[src/rtl/lenet_layer_sequencer.sv]
// lenet_layer_sequencer
//   Top-level control FSM for the LeNet datapath. One host `start` kicks
//   conv1, conv2, conv3 and fc in order, waiting on each engine's done, then
//   scans the FC output vector with a serial argmax and reports the winner.
//
// Ports
//   clk, rst                 clock, synchronous active-high reset
//   start                    host request (sampled in IDLE only)
//   busy, done, error        status (done = one-cycle end-of-run pulse)
//   class_id, class_score    winning class and score, held between runs
//   convN_start / fc_start   one-cycle stage kicks
//   convN_done  / fc_done    stage completion (level or pulse)
//   score_sel, score_in      argmax index out, selected FC score in (same cycle)
//
// Optional feature: define LENET_SEQ_TIMEOUT_EN to build a per-stage watchdog
// of TIMEOUT cycles that aborts the run and sets a sticky `error`.
module lenet_layer_sequencer #(
  parameter int bitwidth    = 9,
  parameter int NUM_CLASSES = 10,
  parameter int TIMEOUT     = 4096
) (
  input  logic                       clk,
  input  logic                       rst,
  input  logic                       start,
  output logic                       busy,
  output logic                       done,
  output logic                       error,
  output logic [3:0]                 class_id,
  output logic signed [bitwidth+7:0] class_score,
  output logic                       conv1_start,
  output logic                       conv2_start,
  output logic                       conv3_start,
  output logic                       fc_start,
  input  logic                       conv1_done,
  input  logic                       conv2_done,
  input  logic                       conv3_done,
  input  logic                       fc_done,
  output logic [3:0]                 score_sel,
  input  logic signed [bitwidth+7:0] score_in
);
  localparam int SW = bitwidth + 8;

  localparam logic [2:0] S_IDLE = 3'd0;
  localparam logic [2:0] S_C1   = 3'd1;
  localparam logic [2:0] S_C2   = 3'd2;
  localparam logic [2:0] S_C3   = 3'd3;
  localparam logic [2:0] S_FC   = 3'd4;
  localparam logic [2:0] S_ARG  = 3'd5;
  localparam logic [2:0] S_DONE = 3'd6;

  logic [2:0]          state, nxt_stage;
  logic                first;      // first cycle of a stage: kick out, done ignored
  logic                in_stage, stage_done, advance, upd, timeout_hit;
  logic [3:0]          idx, best_idx;
  logic signed [SW-1:0] best_score;

  always_comb begin
    stage_done = 1'b0;
    nxt_stage  = S_IDLE;
    case (state)
      S_C1:    begin stage_done = conv1_done; nxt_stage = S_C2;  end
      S_C2:    begin stage_done = conv2_done; nxt_stage = S_C3;  end
      S_C3:    begin stage_done = conv3_done; nxt_stage = S_FC;  end
      S_FC:    begin stage_done = fc_done;    nxt_stage = S_ARG; end
      default: ;
    endcase
  end

  assign in_stage = (state == S_C1) || (state == S_C2) || (state == S_C3) || (state == S_FC);
  // Masking done in the kick cycle keeps a stale done from a previous run out.
  assign advance  = in_stage && !first && stage_done;
  // Index 0 seeds the best registers; later indices need a strict win so ties
  // stay with the lower index.
  assign upd      = (idx == 4'd0) || (score_in > best_score);

  assign busy        = in_stage || (state == S_ARG);
  assign done        = (state == S_DONE);
  assign conv1_start = (state == S_C1) && first;
  assign conv2_start = (state == S_C2) && first;
  assign conv3_start = (state == S_C3) && first;
  assign fc_start    = (state == S_FC) && first;
  assign score_sel   = (state == S_ARG) ? idx : 4'd0;

`ifdef LENET_SEQ_TIMEOUT_EN
  localparam int TW = $clog2(TIMEOUT + 1);
  logic [TW-1:0] tcnt;
  logic          err_q;
  logic          entering;

  assign entering    = ((state == S_IDLE) && start) || (advance && (state != S_FC));
  // tcnt is 0 in a stage's first cycle, so TIMEOUT cycles elapse at TIMEOUT-1.
  assign timeout_hit = in_stage && !advance && (tcnt == TW'(TIMEOUT - 1));
  assign error       = err_q;

  always_ff @(posedge clk) begin
    if (rst) begin
      tcnt  <= '0;
      err_q <= 1'b0;
    end else begin
      tcnt <= entering ? '0 : tcnt + TW'(1);
      if ((state == S_IDLE) && start) err_q <= 1'b0;
      else if (timeout_hit)            err_q <= 1'b1;
    end
  end
`else
  assign timeout_hit = 1'b0;
  assign error       = 1'b0;
`endif

  always_ff @(posedge clk) begin
    if (rst) begin
      state       <= S_IDLE;
      first       <= 1'b0;
      idx         <= 4'd0;
      best_idx    <= 4'd0;
      best_score  <= '0;
      class_id    <= 4'd0;
      class_score <= '0;
    end else begin
      first <= 1'b0;
      case (state)
        S_IDLE: if (start) begin
          state <= S_C1;
          first <= 1'b1;
        end
        S_C1, S_C2, S_C3, S_FC: begin
          if (advance) begin
            state <= nxt_stage;
            first <= 1'b1;
            idx   <= 4'd0;
          end else if (timeout_hit) begin
            state <= S_DONE;       // aborted run: class outputs keep old values
          end
        end
        S_ARG: begin
          idx <= idx + 4'd1;
          if (upd) begin
            best_idx   <= idx;
            best_score <= score_in;
          end
          // Last index: fold this cycle's compare straight into the outputs.
          if (idx == 4'(NUM_CLASSES - 1)) begin
            state       <= S_DONE;
            class_id    <= upd ? idx : best_idx;
            class_score <= upd ? score_in : best_score;
          end
        end
        S_DONE:  state <= S_IDLE;
        default: state <= S_IDLE;
      endcase
    end
  end
endmodule

[config.mk]
export PLATFORM = asap7
export DESIGN_NAME = lenet_layer_sequencer
export DESIGN_NICKNAME = d
export VERILOG_FILES = /design/src/rtl/lenet_layer_sequencer.sv
export SDC_FILE = /design/constraint.sdc
export NUM_CORES = 1
export LEC_CHECK = 0
export BUFFER_PORTS_ARGS = -buffer_cell BUFx4_ASAP7_75t_R
export CAP_MARGIN = 25
export CORE_MARGIN = 0.5
export CORE_UTILIZATION = 50
export CORNER = BC
export DETAILED_ROUTE_END_ITERATION = 10
export PLACE_DENSITY = 0.82
export SYNTH_ARGS = -nofsm -noshare
export SYNTH_HDL_FRONTEND = slang
export SYNTH_SLANG_ARGS = --single-unit
export TNS_END_PERCENT = 100
[constraint.sdc]
# times in ps, capacitances in fF
create_clock -name clk -period 555 [get_ports clk]
set_clock_uncertainty 5 [all_clocks]
set_input_delay 55.5 -clock clk [delete_from_list [all_inputs] [get_ports clk]]
set_output_delay 55.5 -clock clk [all_outputs]
set_load 5 [all_outputs]
==> results.json <==
{
  "place.gp.congestion": 0.574,
  "cts_root_buffer": "BUFx2",
  "cts_sinks": 50,
  "crit_fanout": 39,
  "holdWs_ps": 18.9,
  "yosys_most_used_dff": "DFFHQNx1",
  "via_per_inst": 7.01,
  "wl_m2_um": 324,
  "numPortBuffers": 54,
  "initial_utilization_pct": 51.0,
  "drive_gt1_share_pct": 44.3,
  "first_pass_iters": 4,
  "synthTopCellsByArea": "DFFHQNx1, OA211x2, OR3x1, AND2x2, OA21x2",
  "cts_resized": 0,
  "status": "complete, no violations",
  "area_growth_pct": 13.7,
  "ir_worst_vdd_uv": 1580,
  "crit_required_ps": 592,
  "clk_pin_slew_ps": 32,
  "ys_async_sr_fraction_pct": 0,
  "place_inst": 489,
  "cp-startpoint": "state[1]$_SDFFE_PP0P_",
  "yosysSeqAreaShare_pct": 31.6,
  "post-route-min-period_ps": 307,
  "rows": 35,
  "synthesis.nets": 414,
  "cts_tree": "built",
  "synth-warning-count": 1,
  "fin_setup_tns_ps": 0,
  "antennaDiodeCount": 0,
  "clock.fmax_mhz": 3250,
  "ys_seq_elements": 50,
  "synth_top_area_share_pct": 31.6,
  "worst_pin_slew_ps": 120,
  "m3_length_um": 410,
  "grt_max_degree": 40,
  "cts_buffers": 5,
  "cp-end-kind": "flip-flop",
  "htreeDepth": 2,
  "cellPowerDensity_nw_per_um2": 4600,
  "grt-ovfl-total": 0,
  "final_nets": 450,
  "finalSetupViolations": 0,
  "finalHoldViolCount": 0,
  "die_area_um2": 112,
  "synth_cells": 390,
  "dpl.hpwl_um": 591,
  "yosys.cell_count.top_type": "INVx1",
  "die_w_um": 10.6,
  "drt_wl_total_um": 822,
  "hp-class": "primary input to flip-flop",
  "drtIter0Drc": 99,
  "slew_violations": 0,
  "clk_path_buf_depth": 2,
  "ys_types": 37,
  "syn_area_per_cell_um2": 0.118,
  "wl_m4_um": 72,
  "worst_hold_startpoint": "rst",
  "wl_per_cell_um": 1.65,
  "worstSkewPairLatency_ps": 42,
  "grtUsageTotal_pct": 9.21,
  "crit_path_start_kind": "flip-flop",
  "cp.arrival_ps": 344,
  "power_leakage_nw": 37.6,
  "r2r-start": "state[1]$_SDFFE_PP0P_",
  "grt_pass1_wl_um": 1370,
  "drv_cap": 0,
  "slew-limit-headroom_pct": 62.6,
  "die_y_um": 10.6,
  "synth_top_cell_by_area": "DFFHQNx1",
  "synth_area_um2": 46.1,
  "core_area_um2": 90.3,
  "rsz0062_at_grt": "no",
  "fin_crit_sh_pct": 55.4,
  "post-cts-setup-buffers": 0,
  "final_antenna_net_count": 0,
  "critPathKind": "flip-flop to flip-flop",
  "num_io_pins": 56,
  "stdcell_count": 497,
  "synth_top_cells_by_count": "INVx1, DFFHQNx1, OR3x1, AND2x2, OA211x2",
  "drc": 0,
  "grt_pass1_vias": 3190,
  "hold_buffers": 0,
  "vias": 3486
}
## stage by stage
stage,util [%],worst slack [ps],cell area [um^2],power (W)
3_3_place_gp,56.8,245,51.3,0.000177
2_1_floorplan,-,300,46.1,0.000167
6_report,58.0,248,52.4,0.000241
5_1_grt,58.0,241,52.4,0.000247
4_1_cts,58.0,254,52.4,0.000242
3_5_place_dp,57.2,241,51.7,0.000178
## layout make-up
cell class,instances,area [um^2]
flip-flops and latches,50,14.6
clock buffers,8,0.714
tie cells,1,0.0437
inverters,51,2.23
repair buffers,56,5.89
well taps,70,2.04
multi-input cells,261,26.9
fillers,472,37.9
## path summary, 6_finish.rpt
kind / to / cells after the start / slack (ps)
worst max-delay path: class_id[3]$_SDFFE_PP0P_ / 5 / 248
worst min-delay path: idx[1]$_SDFFE_PP0P_ / 2 / 19
worst max register to register: class_id[3]$_SDFFE_PP0P_ / 5 / 248
worst min register to register: class_id[1]$_SDFFE_PP0P_ / 2 / 44
## metal layers
layer	part of all wire, %	GRT usage, %	vias to the layer above
M3	50	19.3	184
M6	0	0	0
M2	39	21.3	1860
M5	1.8	1.58	0
M1	-	-	1417
M4	8.8	2.36	25
M7	0	0	-
## power breakdown
part	switching, W	leakage, nW	total (W)	internal [W]
clock network	0.0000432	0.478	0.0000684	0.0000253
logic	0.0000159	28.9	0.0000346	0.0000187
registers	0.00000194	8.24	0.000138	0.000136
total	0.0000610	37.6	0.000241	0.000180
## critical path, stage by stage (launching register included)
cell and delay (ps):
DFFHQNx1 72, INVx1 26, OR3x1 65, OR2x2 59, OR3x1 31, OA211x2 26
## cells by family after synthesis
| group | share of synthesized area [%] |
|---|---|
| XOR/XNOR | 4.94 |
| other | 0.0949 |
| AND/OR/NAND/NOR | 27.3 |
| AO/OA/AOI/OAI | 25.5 |
| flip-flops | 31.6 |
| adder cells (fa/ha/maj) | 0.570 |
| buffers and inverters | 9.91 |
## cells in the final DEF (no fill, tap or decap), drive strengths merged, types with 4 or more instances in the layout
master,n
AND4,5
AND3,29
AND2,30
AO22,5
OA211,30
AOI21,5
NAND2,13
OR3,39
OAI21,4
NOR2,7
DFFHQN,50
AO21,29
OA21,25
INV,51
OR2,5
AND5,6
XOR2,13
BUF,64
## flip-flops by register name, summed over array words and instances, names as in the netlist
signal and flops:
best_score 17, first 1, class_score 17, class_id 4
state 3, best_idx 4, idx 4
Power figures use the tool's default switching activity.
